===== config.mk =====
export PLATFORM = ihp-sg13g2
export DESIGN_NAME = mem_port_arbiter_flat
export DESIGN_NICKNAME = d
export VERILOG_FILES = /design/src/rtl/mem_port_arbiter_if.sv /design/src/rtl/mem_port_arbiter.sv /design/src/flat_wrapper.sv
export SDC_FILE = /design/constraint.sdc
export NUM_CORES = 1
export LEC_CHECK = 0
export ABC_CLOCK_PERIOD_IN_PS = 1650
export BUFFER_PORTS_ARGS = -buffer_cell sg13g2_buf_2
export CORE_UTILIZATION = 32
export DETAILED_ROUTE_END_ITERATION = 12
export MAX_ROUTING_LAYER = Metal4
export PLACE_DENSITY_LB_ADDON = 0.08
export SYNTH_ARGS = -nofsm -noshare
export SYNTH_HDL_FRONTEND = slang
export SYNTH_SLANG_ARGS = --single-unit

===== constraint.sdc =====
create_clock -name clk -period 1.65 [get_ports clk]
set_input_delay 0.165 -clock clk [delete_from_list [all_inputs] [get_ports clk]]
set_output_delay 0.165 -clock clk [all_outputs]
set_load 0.01 [all_outputs]

===== src/rtl/mem_port_arbiter_if.sv =====
// Request/response bus shared by the fetch, LSU and memory sides of the arbiter.
// The master modport issues requests; the slave modport grants and answers them.
// Instruction-fetch masters leave we/be/wdata at zero.
interface mem_port_arbiter_if;
  logic        req;
  logic        we;
  logic [3:0]  be;
  logic [31:0] addr;
  logic [31:0] wdata;
  logic        gnt;
  logic        rvalid;
  logic [31:0] rdata;
  logic        err;

  modport master (
    output req, we, be, addr, wdata,
    input  gnt, rvalid, rdata, err
  );

  modport slave (
    input  req, we, be, addr, wdata,
    output gnt, rvalid, rdata, err
  );
endinterface


===== src/rtl/mem_port_arbiter.sv =====
// Shares one req/gnt/rvalid memory port between the fetch and LSU masters.
// Latency: request and response paths are combinational (zero cycles).
// Backpressure: mem gnt low holds the selection locked; full owner FIFO blocks new requests.
module mem_port_arbiter #(
  parameter int MAX_OUTST = 2,
  parameter bit DATA_PRIO = 1'b1
) (
  input  logic                           clk,
  input  logic                           rst,
  mem_port_arbiter_if.slave              instr,
  mem_port_arbiter_if.slave              data,
  mem_port_arbiter_if.master             mem,
  output logic [$clog2(MAX_OUTST+1)-1:0] outst_cnt,
  output logic                           proto_err
);

  localparam int CNT_W = $clog2(MAX_OUTST + 1);
  localparam int PTR_W = (MAX_OUTST > 1) ? $clog2(MAX_OUTST) : 1;

  typedef enum logic {OWN_INSTR = 1'b0, OWN_DATA = 1'b1} owner_e;
  typedef enum logic {ST_OPEN = 1'b0, ST_LOCKED = 1'b1} lock_st_e;

  lock_st_e             st_q, st_d;
  owner_e               lock_own_q, lock_own_d;
  owner_e               last_win_q;
  logic [MAX_OUTST-1:0] own_fifo_q;
  logic [PTR_W-1:0]     wr_ptr_q, rd_ptr_q;
  logic [CNT_W-1:0]     cnt_q;
  logic                 perr_q;

  logic   full, empty, locked_req, sel_vld, mem_req, push, pop;
  owner_e sel, head;

  function automatic logic [PTR_W-1:0] ptr_inc(input logic [PTR_W-1:0] p);
    return (p == PTR_W'(MAX_OUTST - 1)) ? '0 : p + PTR_W'(1);
  endfunction

  assign full       = (cnt_q == CNT_W'(MAX_OUTST));
  assign empty      = (cnt_q == '0);
  assign locked_req = (lock_own_q == OWN_DATA) ? data.req : instr.req;
  assign head       = owner_e'(own_fifo_q[rd_ptr_q]);

  // Pick the master to present: a locked request sticks until granted or withdrawn.
  always_comb begin
    sel_vld = 1'b0;
    sel     = OWN_INSTR;
    if (st_q == ST_LOCKED && locked_req) begin
      sel_vld = 1'b1;
      sel     = lock_own_q;
    end else if (instr.req && data.req) begin
      sel_vld = 1'b1;
      if (DATA_PRIO) sel = OWN_DATA;
      else           sel = (last_win_q == OWN_INSTR) ? OWN_DATA : OWN_INSTR;
    end else if (data.req) begin
      sel_vld = 1'b1;
      sel     = OWN_DATA;
    end else if (instr.req) begin
      sel_vld = 1'b1;
      sel     = OWN_INSTR;
    end
  end

  assign mem_req = sel_vld && !full && !rst;
  assign push    = mem_req && mem.gnt;
  // The head entry is always an older request, so a same-cycle push is never answered.
  assign pop     = mem.rvalid && !empty && !rst;

  // Drive the memory request fields from the selected master, zero when idle.
  always_comb begin
    mem.req   = mem_req;
    mem.we    = 1'b0;
    mem.be    = 4'h0;
    mem.addr  = 32'h0;
    mem.wdata = 32'h0;
    if (sel_vld && sel == OWN_DATA) begin
      mem.we    = data.we;
      mem.be    = data.be;
      mem.addr  = data.addr;
      mem.wdata = data.wdata;
    end else if (sel_vld) begin
      mem.be    = 4'hF;
      mem.addr  = instr.addr;
    end
  end

  assign instr.gnt    = push && (sel == OWN_INSTR);
  assign data.gnt     = push && (sel == OWN_DATA);
  assign instr.rvalid = pop && (head == OWN_INSTR);
  assign data.rvalid  = pop && (head == OWN_DATA);
  assign instr.err    = instr.rvalid && mem.err;
  assign data.err     = data.rvalid && mem.err;
  assign instr.rdata  = mem.rdata;
  assign data.rdata   = mem.rdata;
  assign outst_cnt    = cnt_q;
  assign proto_err    = perr_q;

  // Lock FSM next state: lock on an unacknowledged request, release on gnt or dropped req.
  always_comb begin
    st_d       = st_q;
    lock_own_d = lock_own_q;
    case (st_q)
      ST_OPEN: begin
        if (mem_req && !mem.gnt) begin
          st_d       = ST_LOCKED;
          lock_own_d = sel;
        end
      end
      ST_LOCKED: begin
        if (mem_req && !mem.gnt) begin
          lock_own_d = sel;
        end else if (mem_req && mem.gnt) begin
          st_d = ST_OPEN;
        end else if (!locked_req) begin
          st_d = ST_OPEN;
        end
      end
      default: st_d = ST_OPEN;
    endcase
  end

  // Lock FSM state register.
  always_ff @(posedge clk) begin
    if (rst) begin
      st_q       <= ST_OPEN;
      lock_own_q <= OWN_INSTR;
    end else begin
      st_q       <= st_d;
      lock_own_q <= lock_own_d;
    end
  end

  // Owner FIFO, in-flight count, round-robin history and sticky protocol error.
  always_ff @(posedge clk) begin
    if (rst) begin
      own_fifo_q <= '0;
      wr_ptr_q   <= '0;
      rd_ptr_q   <= '0;
      cnt_q      <= '0;
      last_win_q <= OWN_INSTR;
      perr_q     <= 1'b0;
    end else begin
      if (push) begin
        own_fifo_q[wr_ptr_q] <= sel;
        wr_ptr_q             <= ptr_inc(wr_ptr_q);
        last_win_q           <= sel;
      end
      if (pop) begin
        rd_ptr_q <= ptr_inc(rd_ptr_q);
      end
      case ({push, pop})
        2'b10:   cnt_q <= cnt_q + CNT_W'(1);
        2'b01:   cnt_q <= cnt_q - CNT_W'(1);
        default: cnt_q <= cnt_q;
      endcase
      if (mem.rvalid && empty) begin
        perr_q <= 1'b1;
      end
    end
  end

endmodule

===== src/flat_wrapper.sv =====
// flat-port wrapper written by rule: the top's interface ports become plain ports
module mem_port_arbiter_flat 
#(
  parameter int MAX_OUTST = 2,
  parameter bit DATA_PRIO = 1'b1
)
  (clk, rst, outst_cnt, proto_err, instr_req, instr_we, instr_be, instr_addr, instr_wdata, instr_gnt, instr_rvalid, instr_rdata, instr_err, data_req, data_we, data_be, data_addr, data_wdata, data_gnt, data_rvalid, data_rdata, data_err, mem_req, mem_we, mem_be, mem_addr, mem_wdata, mem_gnt, mem_rvalid, mem_rdata, mem_err);
  mem_port_arbiter_if instr_i ();
  mem_port_arbiter_if data_i ();
  mem_port_arbiter_if mem_i ();
  input  logic clk;
  input  logic rst;
  output logic [$clog2(MAX_OUTST+1)-1:0] outst_cnt;
  output logic proto_err;
  input wire logic [$bits(instr_i.req)-1:0] instr_req;
  input wire logic [$bits(instr_i.we)-1:0] instr_we;
  input wire logic [$bits(instr_i.be)-1:0] instr_be;
  input wire logic [$bits(instr_i.addr)-1:0] instr_addr;
  input wire logic [$bits(instr_i.wdata)-1:0] instr_wdata;
  output wire logic [$bits(instr_i.gnt)-1:0] instr_gnt;
  output wire logic [$bits(instr_i.rvalid)-1:0] instr_rvalid;
  output wire logic [$bits(instr_i.rdata)-1:0] instr_rdata;
  output wire logic [$bits(instr_i.err)-1:0] instr_err;
  input wire logic [$bits(data_i.req)-1:0] data_req;
  input wire logic [$bits(data_i.we)-1:0] data_we;
  input wire logic [$bits(data_i.be)-1:0] data_be;
  input wire logic [$bits(data_i.addr)-1:0] data_addr;
  input wire logic [$bits(data_i.wdata)-1:0] data_wdata;
  output wire logic [$bits(data_i.gnt)-1:0] data_gnt;
  output wire logic [$bits(data_i.rvalid)-1:0] data_rvalid;
  output wire logic [$bits(data_i.rdata)-1:0] data_rdata;
  output wire logic [$bits(data_i.err)-1:0] data_err;
  output wire logic [$bits(mem_i.req)-1:0] mem_req;
  output wire logic [$bits(mem_i.we)-1:0] mem_we;
  output wire logic [$bits(mem_i.be)-1:0] mem_be;
  output wire logic [$bits(mem_i.addr)-1:0] mem_addr;
  output wire logic [$bits(mem_i.wdata)-1:0] mem_wdata;
  input wire logic [$bits(mem_i.gnt)-1:0] mem_gnt;
  input wire logic [$bits(mem_i.rvalid)-1:0] mem_rvalid;
  input wire logic [$bits(mem_i.rdata)-1:0] mem_rdata;
  input wire logic [$bits(mem_i.err)-1:0] mem_err;
  assign instr_i.req = instr_req;
  assign instr_i.we = instr_we;
  assign instr_i.be = instr_be;
  assign instr_i.addr = instr_addr;
  assign instr_i.wdata = instr_wdata;
  assign instr_gnt = instr_i.gnt;
  assign instr_rvalid = instr_i.rvalid;
  assign instr_rdata = instr_i.rdata;
  assign instr_err = instr_i.err;
  assign data_i.req = data_req;
  assign data_i.we = data_we;
  assign data_i.be = data_be;
  assign data_i.addr = data_addr;
  assign data_i.wdata = data_wdata;
  assign data_gnt = data_i.gnt;
  assign data_rvalid = data_i.rvalid;
  assign data_rdata = data_i.rdata;
  assign data_err = data_i.err;
  assign mem_req = mem_i.req;
  assign mem_we = mem_i.we;
  assign mem_be = mem_i.be;
  assign mem_addr = mem_i.addr;
  assign mem_wdata = mem_i.wdata;
  assign mem_i.gnt = mem_gnt;
  assign mem_i.rvalid = mem_rvalid;
  assign mem_i.rdata = mem_rdata;
  assign mem_i.err = mem_err;
  mem_port_arbiter #(.MAX_OUTST(MAX_OUTST), .DATA_PRIO(DATA_PRIO)) u_core (.clk(clk), .rst(rst), .instr(instr_i), .data(data_i), .mem(mem_i), .outst_cnt(outst_cnt), .proto_err(proto_err));
endmodule

==> results of run 1 <==
flip-flops by register name (all words and copies together) (netlist names):
register / cells
u_core.proto_err: 1
u_core.own_fifo_q: 2
u_core.st_q: 1
u_core.rd_ptr_q: 1
u_core.lock_own_q: 1
u_core.outst_cnt: 2
u_core.wr_ptr_q: 1
cell families (layout without fill, tap and decap cells):
family,after synthesis,in the layout,share of synthesized area
flops,9,9,0.1636
simple gates,68,68,0.2343
xor+xnor,1,1,0.005386
buf+inv,114,246,0.3804
other cells,1,9,0.002693
compound gates,49,49,0.1928
mux,3,3,0.02087
worst max-delay path: cells and delay by family, from the launching register on:
family / cells / cell delay (ps)
flops: 1 / 220
buf+inv: 4 / 450
simple gates: 2 / 240
compound gates: 1 / 100
Yosys cell counts:
library cell	instances	share of area
sg13g2_mux2_2	1	0.0074
sg13g2_and2_1	35	0.12
sg13g2_buf_16	4	0.067
sg13g2_dfrbpq_1	9	0.16
sg13g2_a21oi_1	8	0.027
sg13g2_nor2_2	1	0.0040
sg13g2_nor3_1	4	0.013
sg13g2_a21o_1	3	0.014
sg13g2_nor2b_1	6	0.020
sg13g2_nor3_2	1	0.0061
sg13g2_nand2b_1	2	0.0067
sg13g2_xor2_1	1	0.0054
sg13g2_nor4_1	2	0.0081
sg13g2_and3_1	1	0.0047
sg13g2_nand3b_1	2	0.0094
sg13g2_and2_2	1	0.0040
sg13g2_a22oi_1	33	0.13
sg13g2_tiehi	1	0.0027
sg13g2_inv_1	38	0.077
sg13g2_nor2b_2	1	0.0047
sg13g2_a21oi_2	1	0.0054
sg13g2_buf_8	7	0.061
sg13g2_o21ai_1	4	0.013
sg13g2_mux2_1	2	0.013
sg13g2_nor2_1	8	0.022
sg13g2_buf_1	65	0.18
sg13g2_or4_1	1	0.0054
sg13g2_nand2_1	3	0.0081
worst min path at each step:
stage	start	endpoint	slack [ps]
2_1_floorplan	u_core.own_fifo_q[0]	u_core.own_fifo_q[0]	280
3_3_place_gp	u_core.proto_err	u_core.proto_err	270
3_5_place_dp	u_core.proto_err	u_core.proto_err	280
4_1_cts	rst	u_core.own_fifo_q[1]	160
5_1_grt	rst	u_core.own_fifo_q[1]	160
6_report	rst	u_core.own_fifo_q[1]	160
layer usage:
layer   global-route usage  vias up  wire length (um)
Metal1                   -      998                 -
Metal4             0.01217        0               339
Metal3              0.1237       73              4376
Metal2              0.1876      813              5401
Metal5                   -        -                 0
power groups by stage:
| stage | Sequential, mW | Clock, mW | Combinational, mW |
|---|---|---|---|
| global placement | 0.327 | 0 | 0.373 |
| global route | 0.326 | 0.134 | 0.411 |
| CTS | 0.325 | 0.123 | 0.377 |
| detailed placement | 0.328 | 0 | 0.375 |
| finish | 0.325 | 0.120 | 0.374 |
| floorplan | 0.326 | 0 | 0.258 |
final cells by class:
type	instances	area, um^2	area share
clock buffer	3	43.55	0.01144
clock inverter	1	5.443	0.001431
inverter	38	206.8	0.05436
multi-input combinational	121	1223	0.3214
sequential	9	440.9	0.1159
tie	9	65.32	0.01717
timing repair buffer	204	1820	0.4783
metrics by stage:
stage	power (mW)	instances	utilization	hold WS (ps)	setup slack, ps
floorplan	0.5842	253	-	283.3	783.6
global placement	0.7006	381	0.4737	273.6	475.1
detailed placement	0.7034	381	0.4737	278.4	460.1
CTS	0.8250	385	0.4799	155.2	269.7
global route	0.8715	385	0.4799	155.0	158.3
finish	0.8180	385	0.4799	158.9	304.7
==> summary.md, run 1 <==
Timing
* actual slew at the worst max-slew pin: 231.5 ps
* final sum of negative setup slack: 0 ps
* ratio of final minimum period to clock period: 0.8153
* final number of max-transition violations: 0
* setup violation total in the final timing report: 0
* final count of hold timing violations: 0
* final critical path time including I/O delays and setup: 1345 ps
* setup clock skew after layout: 5.146 ps
* worst relative slew slack: 0.9077
* Achievable Freq: 0.7433 GHz
* number of max-fanout violations in the final report: 0
* RSZ-0062 raised after global routing: no

Hold path
* number of instances on the worst hold path: 2
* Hold Path Class: input port to register

Die
* core footprint: 7929 um^2
* Tap Cells: 0
* Die H: 126.8 um
* die width: 126.8 um
* die area: 16080 um^2
* number of rows in the core area: 23
* I/O pin count: 320
* effective utilization at floorplan: 0.3400

Routing
* post-detailed-route DRC marker count: 0
* first-pass detailed-route iteration total: 4
* number of DRC violations after detailed-routing iteration 0: 138
* routed length per placed instance: 26.28 um
* Antenna Nets Post-Route: 0
* total via count in the routed design: 1884
* routed wire length: 10120 um
* average via count per standard cell: 4.894

Job
* number of max-cap violations: 0

Global routing
* vias in the first global route: 1953
* initial antenna violation count: 0
* wire length of the first global-routing pass: 13780 um
* global route overflow: 0
* overall fraction of global-route tracks in use: 0.1093
* pin count of the biggest net entering global routing: 9

Power and ir drop
* sw frac: 0.2868
* power share of the clock group: 0.146
* part of the power in combinational logic: 0.457
* net switching power figure: 0.2346 mW
* Flop pwr share: 0.397
* power density cells: 215.0 nW/um^2
* cell internal power dissipation: 0.5831 mW
* maximum vdd drop: 0.002703 V
* leakage power summed over all cells: 279.4 nW

Setup path
* Worst EP arrival: 1180 ps
* depth of the worst register-to-register path: 5
* largest stage delay on the critical path: 220 ps
* CP max-delay cell: sg13g2_dfrbpq_1
* required time of the critical path: 1480 ps
* Setup CP Type: register to primary output
* CP Capture Type: primary output
* ordered cell list for the critical path: nand3b_1, and2_2, buf_1, buf_1, a22oi_1, inv_1, buf_2
* worst setup path startpoint: u_core.lock_own_q
* most frequent CP cell: sg13g2_buf_1
* Worst setup SP type: register
* top fanout value on the critical path: 7
* capture point of the worst path: mem_addr[22]
* critical register-to-register path startpoint: u_core.lock_own_q
* reg-to-reg setup timing slack: 720 ps
* worst r2r dst: u_core.lock_own_q

Synthesis
* Cells after Synth: 245
* flops & latches, synth: 9
* post-synthesis average cell area: 11.00 um^2
* fraction of the yosys area taken by sequential cells: 0.1636
* Netlist cell types: 28
* cell area after synthesis: 2696 um^2
* Yosys Warn Count: 1

Clock network
* number of buffers added by the clock tree synthesis step: 3
* clock slew seen by the registers of the worst setup and hold paths: 40 ps
* Clk Tree Root Cell: sg13g2_buf_4
* count of hold buffers inserted by post-cts repair: 0
* buffer count from post-CTS setup fixing: 0
* Gates resized, CTS repair: 0
* H-tree lvl count: 1
* clock latency of the later-clocked register in the worst-skew pair: 170 ps
* CTS tree: done
* Clock Sinks: 9
* Longest Clk Path Bufs: 2

Placed design
* GP Congestion: 0.7765
* input/output buffers: 186
* Final HPWL DP: 8993 um
* post-detailed-placement cell area: 3756 um^2

Cells and area
* area growth from synthesis to final layout: 41.12%
* most frequent standard cell in the layout excluding fill and tap cells: sg13g2_buf_2
* nets@finish: 563
* layout cell share with drive strength beyond 1: 0.5091
* finished layout cell area: 3805 um^2
* Fillers: 525
* leading cell types in the layout, fill and taps excluded: sg13g2_buf_2 (187), sg13g2_inv_1 (39), sg13g2_and2_1 (35), sg13g2_a22oi_1 (33), sg13g2_buf_1 (17)
* Diodes inserted: 0

Status
* run status: completed

Power figures use the tool's default switching activity.
==> run 2: changes to the inputs <==
--- a/config.mk
+++ b/config.mk
@@ -5,9 +5,9 @@
 export SDC_FILE = /design/constraint.sdc
 export NUM_CORES = 1
 export LEC_CHECK = 0
-export ABC_CLOCK_PERIOD_IN_PS = 1650
+export ABC_CLOCK_PERIOD_IN_PS = 1100
 export BUFFER_PORTS_ARGS = -buffer_cell sg13g2_buf_2
-export CORE_UTILIZATION = 32
+export CORE_UTILIZATION = 26
 export DETAILED_ROUTE_END_ITERATION = 12
 export MAX_ROUTING_LAYER = Metal4
 export PLACE_DENSITY_LB_ADDON = 0.08
==> constraint.sdc (replaced) <==
create_clock -name clk -period 1.1 [get_ports clk]
set_input_delay 0.11 -clock clk [delete_from_list [all_inputs] [get_ports clk]]
set_output_delay 0.11 -clock clk [all_outputs]
set_load 0.01 [all_outputs]
==> run 2 against run 1 <==
Final cell count rose by 3.4%. Count of clock-buffer cells in the layout did not move. Non-clock buffer count rose by 13. Via count rose by 0.90%. Power rose by 61%. Sequential cell count did not move. Worst hold slack got worse by 37 ps. Clock power rose by 52%. Combinational power rose by 74%. Die area rose by 16%. Critical path type unchanged. Largest power group unchanged.
==> summary.md, run 2 (same netlist as run 1, synthesis figures left out) <==
Timing
* setup violation total in the final timing report: 0
* number of max-fanout violations in the final report: 0
* actual slew at the worst max-slew pin: 221.7 ps
* Achievable Freq: 0.9103 GHz
* worst relative slew slack: 0.9116
* ratio of final minimum period to clock period: 0.9987
* final count of hold timing violations: 0
* final critical path time including I/O delays and setup: 1099 ps
* final number of max-transition violations: 0
* WHS: 122.1 ps
* RSZ-0062 raised after global routing: yes
* setup clock skew after layout: 5.527 ps
* PnR worst setup slack: 1.403 ps

Clock network
* clock slew seen by the registers of the worst setup and hold paths: 40 ps
* number of buffers added by the clock tree synthesis step: 3
* H-tree lvl count: 1
* Longest Clk Path Bufs: 2
* Clock Sinks: 9
* CTS tree: done
* Clk Tree Root Cell: sg13g2_buf_4
* clock latency of the later-clocked register in the worst-skew pair: 170 ps

Cells and area
* layout cell share with drive strength beyond 1: 0.5477
* leading cell types in the layout, fill and taps excluded: sg13g2_buf_2 (188), sg13g2_inv_1 (39), sg13g2_and2_1 (35), sg13g2_a22oi_1 (33), sg13g2_buf_1 (13)
* area growth from synthesis to final layout: 55.38%
* Fillers: 680
* final standard cell count with taps included and fillers excluded: 398
* nets@finish: 576
* most frequent standard cell in the layout excluding fill and tap cells: sg13g2_buf_2
* Diodes inserted: 0

Global routing
* pin count of the biggest net entering global routing: 9
* wire length of the first global-routing pass: 14740 um
* vias in the first global route: 2065
* overall fraction of global-route tracks in use: 0.09736
* initial antenna violation count: 0
* global route overflow: 0

Setup path
* Setup CP Type: register to primary output
* top fanout value on the critical path: 8
* worst setup path startpoint: u_core.lock_own_q
* Worst EP arrival: 990 ps
* required time of the critical path: 990 ps
* CP max-delay cell: sg13g2_dfrbpq_2
* Worst setup SP type: register
* critical register-to-register path startpoint: u_core.lock_own_q
* most frequent CP cell: sg13g2_buf_8
* largest stage delay on the critical path: 190 ps
* CP Capture Type: primary output
* ordered cell list for the critical path: nand2b_1, a21oi_2, buf_8, buf_8, a22oi_1, inv_1, buf_2

Placed design
* input/output buffers: 186
* minimum setup slack after placement: 114.1 ps
* Final HPWL DP: 8969 um
* DP Cell Count: 387
* GP Congestion: 0.7746

Die
* Die H: 136.8 um
* number of rows in the core area: 26
* core footprint: 9954 um^2
* effective utilization at floorplan: 0.2709
* Tap Cells: 0
* die area: 18720 um^2
* I/O pin count: 320
* die width: 136.8 um

Routing
* first-pass detailed-route iteration total: 4
* total via count in the routed design: 1901
* Antenna Nets Post-Route: 0
* routed wire length: 10150 um
* post-detailed-route DRC marker count: 0
* number of DRC violations after detailed-routing iteration 0: 108
* average via count per standard cell: 4.776
* routed length per placed instance: 25.51 um

Power and ir drop
* leakage power summed over all cells: 387.4 nW
* maximum vdd drop: 0.003258 V
* power density cells: 315.0 nW/um^2

Status
* run status: completed

Job
* number of max-cap violations: 0

Hold path
* Hold Path Class: input port to register
* hold wc startpoint: rst

==> run 2: metrics by stage <==
step | area (um^2) | setup TNS [ps] | power [mW] | utilization
after floorplan | 2754 | 0 | 0.8763 | -
after global placement | 3914 | 0 | 1.091 | 0.3932
after detailed placement | 3914 | 0 | 1.091 | 0.3932
after CTS | 4048 | -85.63 | 1.294 | 0.4067
after global routing | 4189 | -2360 | 1.406 | 0.4209
final | 4189 | 0 | 1.320 | 0.4209
==> run 2: worst max-delay path: cells and delay by family (launching register included) <==
family / cells / cell delay [ps]
buffers and inverters: 4 / 340
AO/OA/AOI/OAI: 2 / 200
flip-flops: 1 / 190
AND/OR/NAND/NOR: 1 / 90
==> run 2: layout make-up <==
type,instances,area (um^2),share of cell area
timing repair buffer,217,2194,0.5236
multi-input combinational,121,1227,0.2928
clock inverter,1,5.443,0.001299
clock buffer,3,43.55,0.01039
tie,9,65.32,0.01559
sequential,9,448.2,0.1070
inverter,38,206.8,0.04937
==> run 2: repair_timing <==
item                       in CTS  in global routing
setup buffers                   3                  4
setup endpoints to repair      56                 64
hold buffers                    0                  0
pin swaps                       4                 14
gates resized for setup         8                 16
==> run 2: metal layers <==
metal / global-route usage / wire (um)
Metal5: - / 0
Metal4: 0.004919 / 244
Metal3: 0.1181 / 4802
Metal2: 0.1621 / 5106
==> run 2: final timing paths <==
path / slack (ps) / cells after the start / to
worst min-delay path: 120 / 2 / u_core.lock_own_q
worst max register to register: 190 / 6 / u_core.lock_own_q
worst max-delay path: 1 / 7 / mem_addr[15]
worst min register to register: 290 / 2 / u_core.proto_err
==> run 2: where the power goes <==
part | internal [mW] | total [mW] | switching [mW]
Clock | 0.103 | 0.182 | 0.0794
Combinational | 0.375 | 0.649 | 0.274
Sequential | 0.475 | 0.488 | 0.0132
Total | 0.952 | 1.32 | 0.367
==> run 3: changes to the inputs <==
--- a/config.mk
+++ b/config.mk
@@ -11,6 +11,7 @@
 export DETAILED_ROUTE_END_ITERATION = 12
 export MAX_ROUTING_LAYER = Metal4
 export PLACE_DENSITY_LB_ADDON = 0.08
+export RECOVER_POWER = 100
 export SYNTH_ARGS = -nofsm -noshare
 export SYNTH_HDL_FRONTEND = slang
 export SYNTH_SLANG_ARGS = --single-unit
==> run 3 against run 2 <==
Critical endpoint unchanged. Non-clock buffer count unchanged. Clock power about the same. Sequential power is essentially flat. Final cell count unchanged. Count of clock-buffer cells in the layout unchanged. Largest cell class unchanged. Highest routed layer unchanged. Maximum frequency stayed put.
==> summary.md, run 3 (same netlist as run 1, synthesis figures left out) <==
Timing
* WHS: 123.1 ps
* setup clock skew after layout: 6.034 ps
* number of max-fanout violations in the final report: 0
* RSZ-0062 raised after global routing: yes
* final critical path time including I/O delays and setup: 1099 ps
* actual slew at the worst max-slew pin: 222.8 ps
* setup violation total in the final timing report: 0
* ratio of final minimum period to clock period: 0.9987
* worst relative slew slack: 0.9111
* final count of hold timing violations: 0
* final number of max-transition violations: 0
* Achievable Freq: 0.9103 GHz

Die
* effective utilization at floorplan: 0.2709
* Tap Cells: 0
* Die H: 136.8 um
* number of rows in the core area: 26
* die area: 18720 um^2
* die width: 136.8 um
* core footprint: 9954 um^2
* I/O pin count: 320

Routing
* first-pass detailed-route iteration total: 4
* number of DRC violations after detailed-routing iteration 0: 98
* routed length per placed instance: 25.47 um
* post-detailed-route DRC marker count: 0
* total via count in the routed design: 1901
* Antenna Nets Post-Route: 0
* average via count per standard cell: 4.776
* routed wire length: 10140 um

Cells and area
* layout cell share with drive strength beyond 1: 0.5327
* final core area utilization: 0.4198
* Fillers: 680
* most frequent standard cell in the layout excluding fill and tap cells: sg13g2_buf_2
* Diodes inserted: 0
* area used by sequential logic in the layout: 444.5 um^2
* leading cell types in the layout, fill and taps excluded: sg13g2_buf_2 (184), sg13g2_inv_1 (39), sg13g2_and2_1 (35), sg13g2_a22oi_1 (33), sg13g2_buf_1 (17)
* finished layout cell area: 4179 um^2
* nets@finish: 576
* total area of multi-input combinational cells: 1227 um^2
* area growth from synthesis to final layout: 54.98%

Setup path
* CP max-delay cell: sg13g2_dfrbpq_2
* Setup CP Type: register to primary output
* count of buffering cells on the critical path with inverters included: 4
* most frequent CP cell: sg13g2_buf_8
* kind of cell adding the most delay to the critical path: buffers and inverters
* Worst EP arrival: 990 ps
* top fanout value on the critical path: 8
* required time of the critical path: 990 ps
* largest stage delay on the critical path: 190 ps
* ordered cell list for the critical path: nand2b_1, a21oi_2, buf_8, buf_8, a22oi_1, inv_1, buf_2
* CP Capture Type: primary output
* Worst setup SP type: register

Global routing
* vias in the first global route: 2065
* pin count of the biggest net entering global routing: 9
* wire length of the first global-routing pass: 14740 um
* initial antenna violation count: 0
* overall fraction of global-route tracks in use: 0.09736
* global route overflow: 0

Job
* number of max-cap violations: 0

Power and ir drop
* maximum vdd drop: 0.003289 V
* Total Power: 1.317 mW
* power density cells: 315.1 nW/um^2
* leakage power summed over all cells: 388.1 nW

Clock network
* H-tree lvl count: 1
* number of buffers added by the clock tree synthesis step: 3
* Longest Clk Path Bufs: 2
* Clk Tree Root Cell: sg13g2_buf_4
* Clock Sinks: 9
* clock slew seen by the registers of the worst setup and hold paths: 40 ps
* CTS tree: done
* clock latency of the later-clocked register in the worst-skew pair: 170 ps

Hold path
* Hold Path Class: input port to register

Placed design
* post-detailed-placement cell area: 3914 um^2
* GP Congestion: 0.7746
* Final HPWL DP: 8969 um
* input/output buffers: 186

Status
* run status: completed

## run 3: timing repair
item / 4_1_cts / 5_1_grt
setup endpoints to repair: 56 / 64
hold endpoints to repair: 0 / 0
cloned: 0 / 0
gates resized for setup: 8 / 16
setup buffers: 3 / 4
pin swaps: 4 / 14
hold buffers: 0 / 0
## run 3: through the flow
| step | setup slack (ps) | instances | setup TNS, ps |
|---|---|---|---|
| after floorplan | 261.9 | 253 | 0 |
| after global placement | 125.9 | 387 | 0 |
| after detailed placement | 114.1 | 387 | 0 |
| after CTS | -10.64 | 394 | -85.63 |
| after global routing | -78.89 | 398 | -2436 |
| final | 1.403 | 398 | 0 |
## run 3: final cells by class
| cell class | count | share of cell area |
|---|---|---|
| repair buffers | 217 | 0.5232 |
| clock inverters | 1 | 0.001303 |
| tie cells | 9 | 0.01563 |
| multi-input cells | 121 | 0.2935 |
| clock buffers | 3 | 0.01042 |
| flip-flops and latches | 9 | 0.1064 |
| inverters | 38 | 0.04950 |
## run 3: path summary, 6_finish.rpt
path                                     startpoint  slack, ps  cells after the start                 to
worst min-delay path                            rst        120                      2  u_core.lock_own_q
worst max-delay path              u_core.lock_own_q          1                      7       mem_addr[15]
worst max register to register  u_core.outst_cnt[1]        180                      4        u_core.st_q
worst min register to register     u_core.proto_err        290                      2   u_core.proto_err
## run 3: worst register-to-register path: cells and delay by family (launching register included)
kind               cells  stage delay (ps)
DFF                    1              250
AOI/OAI and AO/OA      1              100
and+or+nand+nor        3              450
## run 3: metal layers
layer   share of wire  global-route usage  wire length, um  up-vias
Metal1              -                   -                -     1031
Metal2           0.50              0.1621             5094      821
Metal3           0.47              0.1181             4798       49
Metal4          0.024            0.004919              244        0
Metal5              0                   -                0        -
## run 3: power breakdown
group | switching [mW] | internal [mW]
Sequential | 0.0131 | 0.473
Combinational | 0.274 | 0.373
Clock | 0.0802 | 0.103
